[src/rtl/tdm_demux_8to1_if.sv]
// Bus bundle for the 8-slot TDM demultiplexer: serial sample stream in,
// assembled frame plus status out.
interface tdm_demux_8to1_if #(
  parameter int W = 1
);
  logic [W-1:0]   din;
  logic           din_valid;
  logic           sof;
  logic [8*W-1:0] y;
  logic           frame_valid;
  logic [2:0]     sel;
  logic           locked;
  logic           sync_err;

  modport master (
    output din, din_valid, sof,
    input  y, frame_valid, sel, locked, sync_err
  );

  modport slave (
    input  din, din_valid, sof,
    output y, frame_valid, sel, locked, sync_err
  );
endinterface

[src/rtl/tdm_demux_8to1.sv]
// Receive-side 8:1 TDM demultiplexer. A channel counter tracks the slot
// position, a shadow register collects the frame, and only complete frames
// are published on y. Misaligned or missing start-of-frame is flagged and
// the block resynchronises on the next sof.
//
// state | meaning
// HUNT  | unlocked, discarding samples until one arrives with sof
// RUN   | locked, sel names the slot expected for the next accepted sample
module tdm_demux_8to1 #(
  parameter int W = 1
) (
  input  logic              clk,
  input  logic              rst,
  tdm_demux_8to1_if.slave   bus
);

  typedef enum logic {HUNT = 1'b0, RUN = 1'b1} state_t;

  state_t         state_q, state_n;
  logic [2:0]     sel_q, sel_n;
  logic [8*W-1:0] shadow_q, shadow_n;
  logic [8*W-1:0] y_q, y_n;
  logic           fv_q, fv_n;
  logic           err_q, err_n;

  // State register: FSM state, slot counter, shadow/frame data and strobes.
  always_ff @(posedge clk or posedge rst) begin
    if (rst) begin
      state_q  <= HUNT;
      sel_q    <= 3'd0;
      shadow_q <= '0;
      y_q      <= '0;
      fv_q     <= 1'b0;
      err_q    <= 1'b0;
    end else begin
      state_q  <= state_n;
      sel_q    <= sel_n;
      shadow_q <= shadow_n;
      y_q      <= y_n;
      fv_q     <= fv_n;
      err_q    <= err_n;
    end
  end

  // Next-state logic: only accepted samples move anything; strobes self-clear.
  always_comb begin
    state_n  = state_q;
    sel_n    = sel_q;
    shadow_n = shadow_q;
    y_n      = y_q;
    fv_n     = 1'b0;
    err_n    = 1'b0;
    if (bus.din_valid) begin
      unique case (state_q)
        HUNT: begin
          if (bus.sof) begin
            shadow_n[W-1:0] = bus.din;
            sel_n           = 3'd1;
            state_n         = RUN;
          end
        end
        RUN: begin
          if (bus.sof) begin
            // sof always restarts the frame; off slot 0 it also drops the partial one
            err_n           = (sel_q != 3'd0);
            shadow_n[W-1:0] = bus.din;
            sel_n           = 3'd1;
          end else if (sel_q == 3'd0) begin
            err_n   = 1'b1;
            state_n = HUNT;
          end else if (sel_q == 3'd7) begin
            y_n   = {bus.din, shadow_q[7*W-1:0]};
            fv_n  = 1'b1;
            sel_n = 3'd0;
          end else begin
            shadow_n[int'(sel_q)*W +: W] = bus.din;
            sel_n                        = sel_q + 3'd1;
          end
        end
        default: state_n = HUNT;
      endcase
    end
  end

  // Output logic: every output is a direct register copy, no input paths.
  always_comb begin
    bus.y           = y_q;
    bus.frame_valid = fv_q;
    bus.sel         = sel_q;
    bus.locked      = (state_q == RUN);
    bus.sync_err    = err_q;
  end

endmodule

[src/flat_wrapper.sv]
// flat-port wrapper written by rule: the top's interface ports become plain ports
module tdm_demux_8to1_flat 
#(
  parameter int W = 1
)
  (clk, rst, bus_din, bus_din_valid, bus_sof, bus_y, bus_frame_valid, bus_sel, bus_locked, bus_sync_err);
  tdm_demux_8to1_if #(.W(W)) bus_i ();
  input  logic clk;
  input  logic rst;
  input wire logic [$bits(bus_i.din)-1:0] bus_din;
  input wire logic [$bits(bus_i.din_valid)-1:0] bus_din_valid;
  input wire logic [$bits(bus_i.sof)-1:0] bus_sof;
  output wire logic [$bits(bus_i.y)-1:0] bus_y;
  output wire logic [$bits(bus_i.frame_valid)-1:0] bus_frame_valid;
  output wire logic [$bits(bus_i.sel)-1:0] bus_sel;
  output wire logic [$bits(bus_i.locked)-1:0] bus_locked;
  output wire logic [$bits(bus_i.sync_err)-1:0] bus_sync_err;
  assign bus_i.din = bus_din;
  assign bus_i.din_valid = bus_din_valid;
  assign bus_i.sof = bus_sof;
  assign bus_y = bus_i.y;
  assign bus_frame_valid = bus_i.frame_valid;
  assign bus_sel = bus_i.sel;
  assign bus_locked = bus_i.locked;
  assign bus_sync_err = bus_i.sync_err;
  tdm_demux_8to1 #(.W(W)) u_core (.clk(clk), .rst(rst), .bus(bus_i));
endmodule
[config.mk]
export PLATFORM = asap7
export DESIGN_NAME = tdm_demux_8to1_flat
export DESIGN_NICKNAME = d
export VERILOG_FILES = /design/src/rtl/tdm_demux_8to1_if.sv /design/src/rtl/tdm_demux_8to1.sv /design/src/flat_wrapper.sv
export SDC_FILE = /design/constraint.sdc
export NUM_CORES = 1
export LEC_CHECK = 0
export BUFFER_PORTS_ARGS = -buffer_cell BUFx2_ASAP7_75t_R
export CAP_MARGIN = 30
export CORE_UTILIZATION = 50
export CORNER = BC
export CTS_CLUSTER_SIZE = 28
export DETAILED_ROUTE_END_ITERATION = 8
export PLACE_DENSITY = 0.81
export SLEW_MARGIN = 0
export SYNTH_ARGS = -nofsm -noshare
export SYNTH_HDL_FRONTEND = slang
export SYNTH_SLANG_ARGS = --single-unit
[constraint.sdc]
# times in ps, capacitances in fF
create_clock -name clk -period 231 [get_ports clk]
set_clock_uncertainty 5 [all_clocks]
set_input_delay 23.1 -clock clk [delete_from_list [all_inputs] [get_ports clk]]
set_output_delay 23.1 -clock clk [all_outputs]
set_load 1 [all_outputs]
-- Word level (Yosys, flattened, before mapping)
Index checks and enable logic that the tools add are counted.
- input bits: 5
- memories kept: 0
- register bits after elaboration: 22
- latch bits: 0
- RAM bits: 0
- ROM bits: 0
- logic and storage cells: 51
- output and inout bits: 14
- mux-type cells: 26
- reductions and logical operators: 7
- bitwise logic cells: 4
- shift-type cells: 0
- equality and inequality tests: 4
- div/mod/pow operators: 0
- multiply operators: 0
- $add $sub $neg: 1
- magnitude comparators: 2
- operator list (kind ; count):
    two-way mux 1 bit ; 17
    two-way mux 3 bit ; 4
    AND reduction 5 bit ; 2
    bitwise mux 8 bit ; 1
    inequality test 3 bit (second input constant) ; 2
    one-hot mux 3 bit (2 select lines) ; 1
    < comparator 3 x 4 -> 1 bit (second input constant) ; 1
    inverter 1 bit ; 4
    one-hot mux 1 bit (2 select lines) ; 2
    AND reduction 4 bit ; 1
    adder 3 x 1 -> 3 bit (second input constant) ; 1
    demux 1 bit (select 3 bit) ; 1
    equality test 3 bit (second input constant) ; 1
    greater-or-equal comparator 3 x 1 -> 1 bit (second input constant) ; 1
    logical NOT 3 bit ; 1
    AND reduction 3 bit ; 1
    nonzero test 3 bit ; 1
    inequality test 2 bit (second input constant) ; 1
    logical AND 1 bit ; 1

-- Longest topological paths before layout
Gate-level depths: netlist (run 1).
- word-level depth: 9
- depth in mapped cells: 7
- depth with buffers taken out: 5

-- Worst setup path before layout (run 1)
No wires, ideal clock.
- path kind: register -> register
- start: register u_core.sel_q[0] (netlist: u_core.bus.sel[0])
- end: register u_core.y_q[0] (netlist: u_core.bus.y[0])
- arrival: 163.9 ps
- clock period less this slack: 183.6 ps
- cell stages (with the launch flop): 7
- slack: 47.4 ps
- path buffers: 2
- data required time: 211.4 ps
- setup time: 14.6 ps
- cell sequence: DFFASRHQNx1 > BUFx6f > OR2x6 > OR5x2 > INVx5 > BUFx12f > OA21x2
- longest elaborated chain between the ends: 3
- elaborated cells on any way between the ends: 4
- those cells by class: eq/ne (1); bitwise (1); reduce/logical (2)
- ends and longest elaborated chain (item ; line ; source):
    start: declaration ; tdm_demux_8to1.sv:20 ; logic [2:0] sel_q, sel_n;
    start signal: assignment ; tdm_demux_8to1.sv:37 ; sel_q <= sel_n;
    logical NOT 3 bit ; tdm_demux_8to1.sv:68 ; end else if (sel_q == 3'd0) begin
    inverter 1 bit (no line) ; -- ;
    AND reduction 5 bit (no line) * ; -- ;
    end signal: assignment ; tdm_demux_8to1.sv:39 ; y_q <= y_n;
    end: declaration ; tdm_demux_8to1.sv:22 ; logic [8*W-1:0] y_q, y_n;
Mark *: on every way between the ends. The rest lies on a longest branch, timed or not.
A chain may end at the register's enable or synchronous reset.

-- Worst setup path in the final report (run 1)
- start: register u_core.sel_q[2] (netlist: u_core.bus.sel[2])
- end: register u_core.sel_q[2] (netlist: u_core.bus.sel[2])
- longest elaborated chain between the ends: 5
- elaborated cells on any way between the ends: 9
- those cells by class: add/sub (1); eq/ne (2); mux (4); reduce/logical (2)
- ends and longest elaborated chain (item ; line ; source):
    adder 3 x 1 -> 3 bit / equality test 3 bit (equally long branches) ; tdm_demux_8to1.sv:77, tdm_demux_8to1.sv:71 ;
    two-way mux 3 bit ; tdm_demux_8to1.sv:71 ; end else if (sel_q == 3'd7) begin
    two-way mux 3 bit ; tdm_demux_8to1.sv:68 ;
    two-way mux 3 bit ; tdm_demux_8to1.sv:63 ; if (bus.sof) begin
    one-hot mux 3 bit (2 select lines) ; tdm_demux_8to1.sv:54 ; unique case (state_q)
Parallel ways exist; a longest one is shown, timed or not. The select of a mux whose other input is x is not followed.

==> results of run 1 <==
==> worst max-delay path: stages, from the launching register on <==
cell         delay [ps]
DFFASRHQNx1          61
INVx1                19
OR4x1                44
OA33x2               31
OAI21x1               6
==> layout make-up <==
class                   count  area share (%)
tie cells                  21            4.85
multi-input cells          61            32.7
clock buffers               4            1.54
flip-flops and latches     21            42.1
inverters                  18            4.47
repair buffers             21            8.24
well taps                  40            6.16
==> path summary, 6_finish.rpt <==
path,from,end,slack (ps),cells past startpoint
worst max-delay path,u_core.bus.sel[2],u_core.bus.sel[2],53,4
worst min-delay path,bus_din,u_core.shadow_q[0],4,2
worst max register to register,u_core.bus.sel[2],u_core.bus.sel[2],53,4
worst min register to register,u_core.bus.locked,u_core.bus.locked,43,1
max in group asynchronous,rst,u_core.shadow_q[3],188,2
min in group asynchronous,rst,u_core.bus.frame_valid,11,2
==> per-layer routing <==
metal	GRT usage, %	wire, um
M2	10.7	83
M3	10.6	121
M4	1.77	21
M5	2.45	9
M6	0	0
M7	0	0
==> timing repair <==
action / 4_1_cts / 5_1_grt
setup endpoints to repair: 0 / 0
hold buffers: 1 / 0
gates resized for setup: 0 / 0
setup buffers: 0 / 0
hold endpoints to repair: 1 / 0
==> flip-flops by register name (all words and copies together) (netlist names) <==
name	count
u_core.bus.locked	1
u_core.bus.sel	3
u_core.bus.y	8
u_core.bus.sync_err	1
u_core.bus.frame_valid	1
u_core.shadow_q	7
==> cells by family after synthesis <==
logic type,after synthesis
DFF,21
buffers and inverters,24
other,1
AOI/OAI and AO/OA,25
and+or+nand+nor,36
==> stage by stage <==
| step | hold slack, ps | total power, mW | setup WS (ps) | std cells | area (um^2) |
|---|---|---|---|---|---|
| final | 3.72 | 0.576 | 53.0 | 186 | 18.9 |
| after global placement | 34.1 | 0.515 | 59.4 | 181 | 18.6 |
| after detailed placement | 35.2 | 0.519 | 56.4 | 181 | 18.6 |
| after floorplan | 23.0 | 0.463 | 47.4 | 127 | 16.7 |
| after CTS | 2.76 | 0.580 | 54.7 | 186 | 18.9 |
| after global routing | 1.48 | 0.597 | 50.3 | 186 | 18.9 |
==> power groups by stage <==
| stage | Combinational (mW) | Clock (mW) | Sequential [mW] |
|---|---|---|---|
| floorplan | 0.204 | 0 | 0.259 |
| global placement | 0.252 | 0 | 0.264 |
| detailed placement | 0.254 | 0 | 0.265 |
| CTS | 0.256 | 0.0642 | 0.260 |
| global route | 0.266 | 0.0677 | 0.263 |
| finish | 0.254 | 0.0627 | 0.260 |
==> layout by cell type, fill, tap and decap left out, types with 2 or more instances in the layout <==
master       instances
INVx1               17
AND2x2               7
DFFASRHQNx1         21
BUFx3                2
BUFx2               23
OA21x2              11
OR4x1                2
OR3x1                6
AND4x2               2
OAI21x1              8
TIEHIx1             21
AO21x1               3
OA211x2              2
NAND2x1             12
==> impl_metrics.yaml, run 1 <==
clock_network:
  worstSkewPairLatency_ps: 34
  cts_max_path_buffers: 2
  htree_num_levels: 1
  path_clk_slew_ps: 25
  root_buffer: "BUFx2"
  cts.sinks: 21
  cts_buffers: 3
  cts_tree: "built"
placement:
  portBuffers: 18
  place_hpwl_um: 177
  routabilityCongestion: 0.499
routing:
  vias: 1026
  vias_per_cell: 5.52
  dr.pass1.iters: 3
  route.antenna.remaining_nets: 0
  drc: 0
  drtIter0Drc: 42
  wl_um: 235
  wl_per_cell_um: 1.26
power:
  cellPowerDensity_nw_per_um2: 30500
  swShare_pct: 35.2
  clockPowerShare_pct: 10.9
  p_seq_share_pct: 45.0
  combPwrFrac_pct: 44.1
  intPower_uw: 374
  leakage_nw: 8.99
  ir_drop_uv: 12100
  p_switching_uw: 203
logic_synthesis:
  synth_compound_area_share_pct: 17.1
  avgSynthCellArea_um2: 0.148
  synth_ff_type: "DFFASRHQNx1"
  yosysMostFrequentCell: "DFFASRHQNx1"
  postSynthCellCount: 107
  yosys.area.top_type: "DFFASRHQNx1"
  ys_warn_count: 1
  synth_seq_cells: 21
  yosys.area_share.xor_xnor_pct: 0
  synth.distinct_cells: 24
  synth_seq_area_share_pct: 50.4
  async_flop_share_pct: 100
  synth_comb_area_leader: "simple AND/OR/NAND/NOR gates"
  synth_top_cell_area_share_pct: 50.4
  synth-simple-area-share_pct: 22.0
  synthAdderAreaFrac_pct: 0
  syn-cell-area_um2: 15.8
  ys_top_cells_by_area: "DFFASRHQNx1 (50%), OA21x2 (7.1%), NAND2x1 (6.6%)"
  synth_common_cells: "DFFASRHQNx1 (21), INVx1 (17), NAND2x1 (12), OA21x2 (11), OAI21x1 (8)"
run_status:
  status: "completed"
finish:
  syn_to_final_growth_pct: 19.7
  regArea_um2: 7.96
  fin_nets: 152
  multi_input_area_um2: 6.18
  drive_gt1_share_pct: 37.0
  final_core_util_pct: 63.0
  fillCellCount: 172
  n_antenna_cell: 0
critical_path:
  end_kind: "flop"
  crit_path_start_kind: "flop"
  cp_max_fo: 7
  worstPathArrival_ps: 196
  critical_path_class: "reg -> reg"
  required_ps: 249
floorplan:
  initial_core_util_pct: 52.6
  die_area_um2: 58.1
  chipHeight_um: 7.62
  fp.dieW_um: 7.62
  top_level_ports: 19
  coreArea_um2: 30.0
  placementRows: 20
min_path:
  min_path_type: "in -> reg"
global_route:
  track_usage_pct: 5.20
  grt_max_degree: 22
  overflow: 0
  grt_pass1_vias: 925
  grt_pass1_wl_um: 399
timing:
  timing.final.crit_share_pct: 77.1
  report.final.slew_viol_count: 0
  hold_violations: 0
  rsz0062_at_grt: "false"
  max_freq_ghz: 5.62
  max_slew.worst_pin.slew_ps: 127
  fin_setup_tns_ps: 0
  setup_violations: 0
  min_period_ps: 178
  relSlewSlack_pct: 60.3
flow_run:
  drv_cap: 0
Power figures use the tool's default switching activity.
==> run 2: changes to the inputs <==
--- a/config.mk
+++ b/config.mk
@@ -11,7 +11,7 @@
 export CORNER = BC
 export CTS_CLUSTER_SIZE = 28
 export DETAILED_ROUTE_END_ITERATION = 8
-export PLACE_DENSITY = 0.81
+export PLACE_DENSITY = 0.84
 export SLEW_MARGIN = 0
 export SYNTH_ARGS = -nofsm -noshare
 export SYNTH_HDL_FRONTEND = slang
==> constraint.sdc (replaced) <==
# times in ps, capacitances in fF
create_clock -name clk -period 150 [get_ports clk]
set_clock_uncertainty 5 [all_clocks]
set_input_delay 15 -clock clk [delete_from_list [all_inputs] [get_ports clk]]
set_output_delay 15 -clock clk [all_outputs]
set_load 1 [all_outputs]
==> impl_metrics.yaml, run 2 (synthesis results as in run 1) <==
timing:
  timing.final.crit_share_pct: 110
  hold_violations: 0
  worst_slack_ps: -15.3
  min_period_ps: 165
  report.final.slew_viol_count: 0
  fin_hold_ws_ps: 2.72
  setup_violations: 19
  rsz0062_at_grt: "true"
  relSlewSlack_pct: 60.7
  max_freq_ghz: 6.05
  max_slew.worst_pin.slew_ps: 126
critical_path:
  worstPathArrival_ps: 183
  required_ps: 167
  critical-path-max-stage-delay_ps: 50
  end_kind: "flop"
  crit_chain: "OR2x6 -> OR5x2 -> INVx5 -> OA21x2"
  crit_family: "simple AND/OR/NAND/NOR gates"
  crit_buf_inv: 1
  crit_path_start_kind: "flop"
  cp_max_fo: 8
  critical_path_class: "reg -> reg"
  crit_path_top_delay_cell: "DFFASRHQNx1"
global_route:
  grt_pass1_vias: 1081
  track_usage_pct: 6.57
  grt_util_m3_pct: 14.0
  grt_max_degree: 22
  m4_usage_pct: 1.70
  grt_use_m2_pct: 13.9
  busiest_layer: "M3"
  grt_pass1_wl_um: 501
  overflow: 0
finish:
  drive_gt1_share_pct: 50.9
  n_antenna_cell: 0
  mostFrequentLayoutCells: "BUFx2 (21), DFFASRHQNx1 (21), TIEHIx1 (21), BUFx6f (14), INVx1 (13)"
  syn_to_final_growth_pct: 41.2
  largest_reg_flops: 8
  instances_no_fill: 207
  final_core_util_pct: 74.3
  fin_nets: 173
run_status:
  violations: "setup timing"
  status: "finished, violations left"
floorplan:
  coreArea_um2: 30.0
  top_level_ports: 19
  fp.dieW_um: 7.62
  initial_core_util_pct: 52.6
  placementRows: 20
  chipHeight_um: 7.62
  die_area_um2: 58.1
power:
  p_switching_uw: 387
  ir_drop_uv: 25700
  swShare_pct: 34.1
  p_total_mw: 1.14
  p_seq_share_pct: 34.6
  cellPowerDensity_nw_per_um2: 50900
  leakage_nw: 12.6
  clockPowerShare_pct: 8.6
  intPower_uw: 749
  combPwrFrac_pct: 56.8
clock_network:
  cts_buffers: 3
  htree_num_levels: 1
  cts.sinks: 21
  path_clk_slew_ps: 25
  worstSkewPairLatency_ps: 34
  cts_tree: "built"
  root_buffer: "BUFx2"
  cts_max_path_buffers: 2
placement:
  pre_cts_ws_ps: -11.2
  place_hpwl_um: 206
  portBuffers: 18
  routabilityCongestion: 0.492
  placedCellCount: 190
routing:
  drc: 0
  wl_per_cell_um: 1.43
  wl_um: 296
  vias_per_cell: 5.58
  dr.pass1.iters: 2
  drtIter0Drc: 40
  vias: 1156
  route.antenna.remaining_nets: 0
min_path:
  min_path_type: "in -> async"
flow_run:
  drv_cap: 0
==> run 2: cell count changes in the layout (fill, tap and decap cells not counted), sizes merged <==
cell / previous run / this run
INV: 18 / 19
BUF: 25 / 45
==> run 2: final timing paths <==
kind | from | end | slack [ps] | cells past startpoint
max in group asynchronous | rst | u_core.shadow_q[4] | 116 | 2
max reg2reg | u_core.bus.sel[0] | u_core.bus.y[2] | -15 | 4
min in group clk | bus_din_valid | u_core.bus.sel[2] | 8 | 4
max | u_core.bus.sel[0] | u_core.bus.y[2] | -15 | 4
min reg2reg | u_core.shadow_q[3] | u_core.bus.y[3] | 44 | 2
min | rst | u_core.bus.sync_err | 3 | 2
==> run 2: stage by stage <==
stage / cell area, um^2 / TNS (ps)
2_1_floorplan: 16.7 / -278
3_3_place_gp: 19.4 / -70.7
3_5_place_dp: 19.4 / -87.0
4_1_cts: 21.7 / -133
5_1_grt: 22.3 / -228
6_report: 22.3 / -160
==> run 2: routing by layer <==
layer  routed length (um)  part of all wire, %
M7                      0                    0
M5                     11                  3.7
M4                     25                  8.4
M2                     98                   33
M6                      0                    0
M3                    162                   55
==> run 2: power by group through the flow <==
stage,logic (mW),registers [mW],clock network (mW)
2_1_floorplan,0.316,0.400,0
3_3_place_gp,0.449,0.400,0
3_5_place_dp,0.456,0.402,0
4_1_cts,0.595,0.393,0.0985
5_1_grt,0.670,0.399,0.104
6_report,0.645,0.393,0.0977
==> run 2: cell type report <==
cell class / count / area (um^2)
multi-input combinational: 61 / 6.60
tie: 21 / 0.919
sequential: 21 / 7.96
inverter: 18 / 0.962
tap: 40 / 1.17
fill: 141 / 7.71
clock buffer: 4 / 0.292
timing repair inverter: 1 / 0.0875
timing repair buffer: 41 / 4.33
==> run 2: timing repair <==
action / in CTS / in global routing
pin swaps: 8 / 11
setup buffers: 7 / 2
endpoints found under the hold margin: 3 / 0
resized for setup: 29 / 8
hold buffers: 3 / 0
cloned: 1 / 0
endpoints found under the setup margin: 15 / 23
==> run 3: changes to the inputs <==
--- a/config.mk
+++ b/config.mk
@@ -5,13 +5,14 @@
 export SDC_FILE = /design/constraint.sdc
 export NUM_CORES = 1
 export LEC_CHECK = 0
-export BUFFER_PORTS_ARGS = -buffer_cell BUFx2_ASAP7_75t_R
 export CAP_MARGIN = 30
+export CORE_MARGIN = 1.5
 export CORE_UTILIZATION = 50
 export CORNER = BC
 export CTS_CLUSTER_SIZE = 28
 export DETAILED_ROUTE_END_ITERATION = 8
-export PLACE_DENSITY = 0.84
+export DONT_BUFFER_PORTS = 1
+export PLACE_DENSITY_LB_ADDON = 0.3
 export SLEW_MARGIN = 0
 export SYNTH_ARGS = -nofsm -noshare
 export SYNTH_HDL_FRONTEND = slang
==> impl_metrics.yaml, run 3 (synthesis results as in run 1) <==
critical_path:
  crit_path_start_kind: "flop"
  critical_path_class: "reg -> reg"
  required_ps: 167
  worstReg2RegStart: "u_core.bus.sel[1]"
  end_kind: "flop"
  critical-path-max-stage-delay_ps: 49
  r2r_cells: 4
  crit_chain: "OR2x6 -> OR5x2 -> INVx5 -> OA21x2"
  cp_max_fo: 8
  worstPathArrival_ps: 183
  rrSetupSlack_ps: -16
  crit_path_top_delay_cell: "DFFASRHQNx1"
  reg2reg_to: "u_core.bus.y[2]"
timing:
  fin_setup_tns_ps: -126
  max_slew.worst_pin.slew_ps: 127
  worst_slack_ps: -16.4
  hold_violations: 0
  report.final.slew_viol_count: 0
  setup_violations: 12
  fin_hold_ws_ps: 2.59
  max_freq_ghz: 6.01
  rsz0062_at_grt: "true"
  timing.final.crit_share_pct: 111
  relSlewSlack_pct: 60.4
  min_period_ps: 166
clock_network:
  cts_max_path_buffers: 2
  cts_tree: "built"
  worstSkewPairLatency_ps: 34
  cts.sinks: 21
  htree_num_levels: 1
  path_clk_slew_ps: 25
  root_buffer: "BUFx2"
  cts_buffers: 3
run_status:
  violations: "setup timing"
  status: "finished, violations left"
routing:
  drtIter0Drc: 27
  drc: 0
  wl_um: 285
  vias_per_cell: 5.71
  vias: 1090
  wl_per_cell_um: 1.49
  route.antenna.remaining_nets: 0
  dr.pass1.iters: 2
finish:
  syn_to_final_growth_pct: 28.6
  stdcell_area_um2: 20.3
  instances_no_fill: 191
  mostFrequentLayoutCells: "DFFASRHQNx1 (21), TIEHIx1 (21), INVx1 (13), BUFx2 (13), OA21x2 (11)"
  largest_reg_flops: 8
  n_antenna_cell: 0
  final_core_util_pct: 67.7
  fin_nets: 157
  drive_gt1_share_pct: 43.7
power:
  clockPowerShare_pct: 9.9
  p_switching_uw: 350
  intPower_uw: 639
  leakage_nw: 10.9
  p_seq_share_pct: 39.9
  ir_drop_uv: 21500
  combPwrFrac_pct: 50.2
  cellPowerDensity_nw_per_um2: 48700
  swShare_pct: 35.4
global_route:
  grt_max_degree: 22
  grt_pass1_vias: 1032
  track_usage_pct: 4.71
  grt_pass1_wl_um: 460
  overflow: 0
floorplan:
  fp.dieW_um: 8.62
  initial_core_util_pct: 52.6
  die_area_um2: 74.3
  coreArea_um2: 30.0
  top_level_ports: 19
  placementRows: 20
  chipHeight_um: 8.62
placement:
  place_hpwl_um: 198
  portBuffers: 0
  routabilityCongestion: 0.512
  placedCellCount: 172
  dpl-instance-area_um2: 18.1
flow_run:
  drv_cap: 0
min_path:
  min_path_type: "in -> async"
[run 3: how the worst max path moves through the flow]
stage                      endpoint  cells after the start               from  slack [ps]
global route        u_core.bus.y[1]                      4  u_core.bus.sel[1]         -18
CTS                 u_core.bus.y[6]                      4  u_core.bus.sel[1]         -13
global placement    u_core.bus.y[1]                      4  u_core.bus.sel[1]         -10
detailed placement  u_core.bus.y[6]                      4  u_core.bus.sel[1]         -12
floorplan           u_core.bus.y[0]                      6  u_core.bus.sel[0]         -30
finish              u_core.bus.y[2]                      4  u_core.bus.sel[1]         -16
[run 3: worst max-delay path: cells and delay by family, from the launching register on]
| kind | cells | cell delay, ps |
|---|---|---|
| and+or+nand+nor | 2 | 69 |
| DFF | 1 | 49 |
| AOI/OAI and AO/OA | 1 | 17 |
| buffers and inverters | 1 | 12 |
[run 3: area by class of cell]
class                           count  area [um^2]
Clock buffer                        4        0.292
Fill cell                         167         9.71
Inverter                           18        0.962
Multi-Input combinational cell     61         6.42
Sequential cell                    21         7.96
Tap cell                           40         1.17
Tie cell                           21        0.919
Timing Repair Buffer               25         2.52
Timing Repair inverter              1       0.0875
[run 3: repair_timing]
item	CTS	global route
setup buffers	4	2
hold buffers	9	0
gates resized for setup	14	4
hold endpoints to repair	35	0
cloned	1	0
endpoints found under the setup margin	19	22
pin swaps	6	5
[run 3: power groups by stage]
| stage | Combinational (mW) | Clock [mW] | Sequential, mW |
|---|---|---|---|
| 4_1_cts | 0.481 | 0.0996 | 0.395 |
| 6_report | 0.496 | 0.0976 | 0.395 |
| 3_5_place_dp | 0.392 | 0 | 0.402 |
| 3_3_place_gp | 0.385 | 0 | 0.402 |
| 5_1_grt | 0.518 | 0.105 | 0.400 |
| 2_1_floorplan | 0.316 | 0 | 0.400 |
[run 3: routing by layer]
layer	GRT usage, %	routed length (um)
M7	0	0
M4	1.40	33
M3	9.70	150
M6	0	0
M2	9.12	87
M5	2.78	14
[run 3: metrics by stage]
stage	setup slack (ps)	power, mW
final	-16.4	0.989
after global routing	-17.9	1.02
after CTS	-13.3	0.975
after detailed placement	-11.7	0.794
after global placement	-9.96	0.787
after floorplan	-29.6	0.716
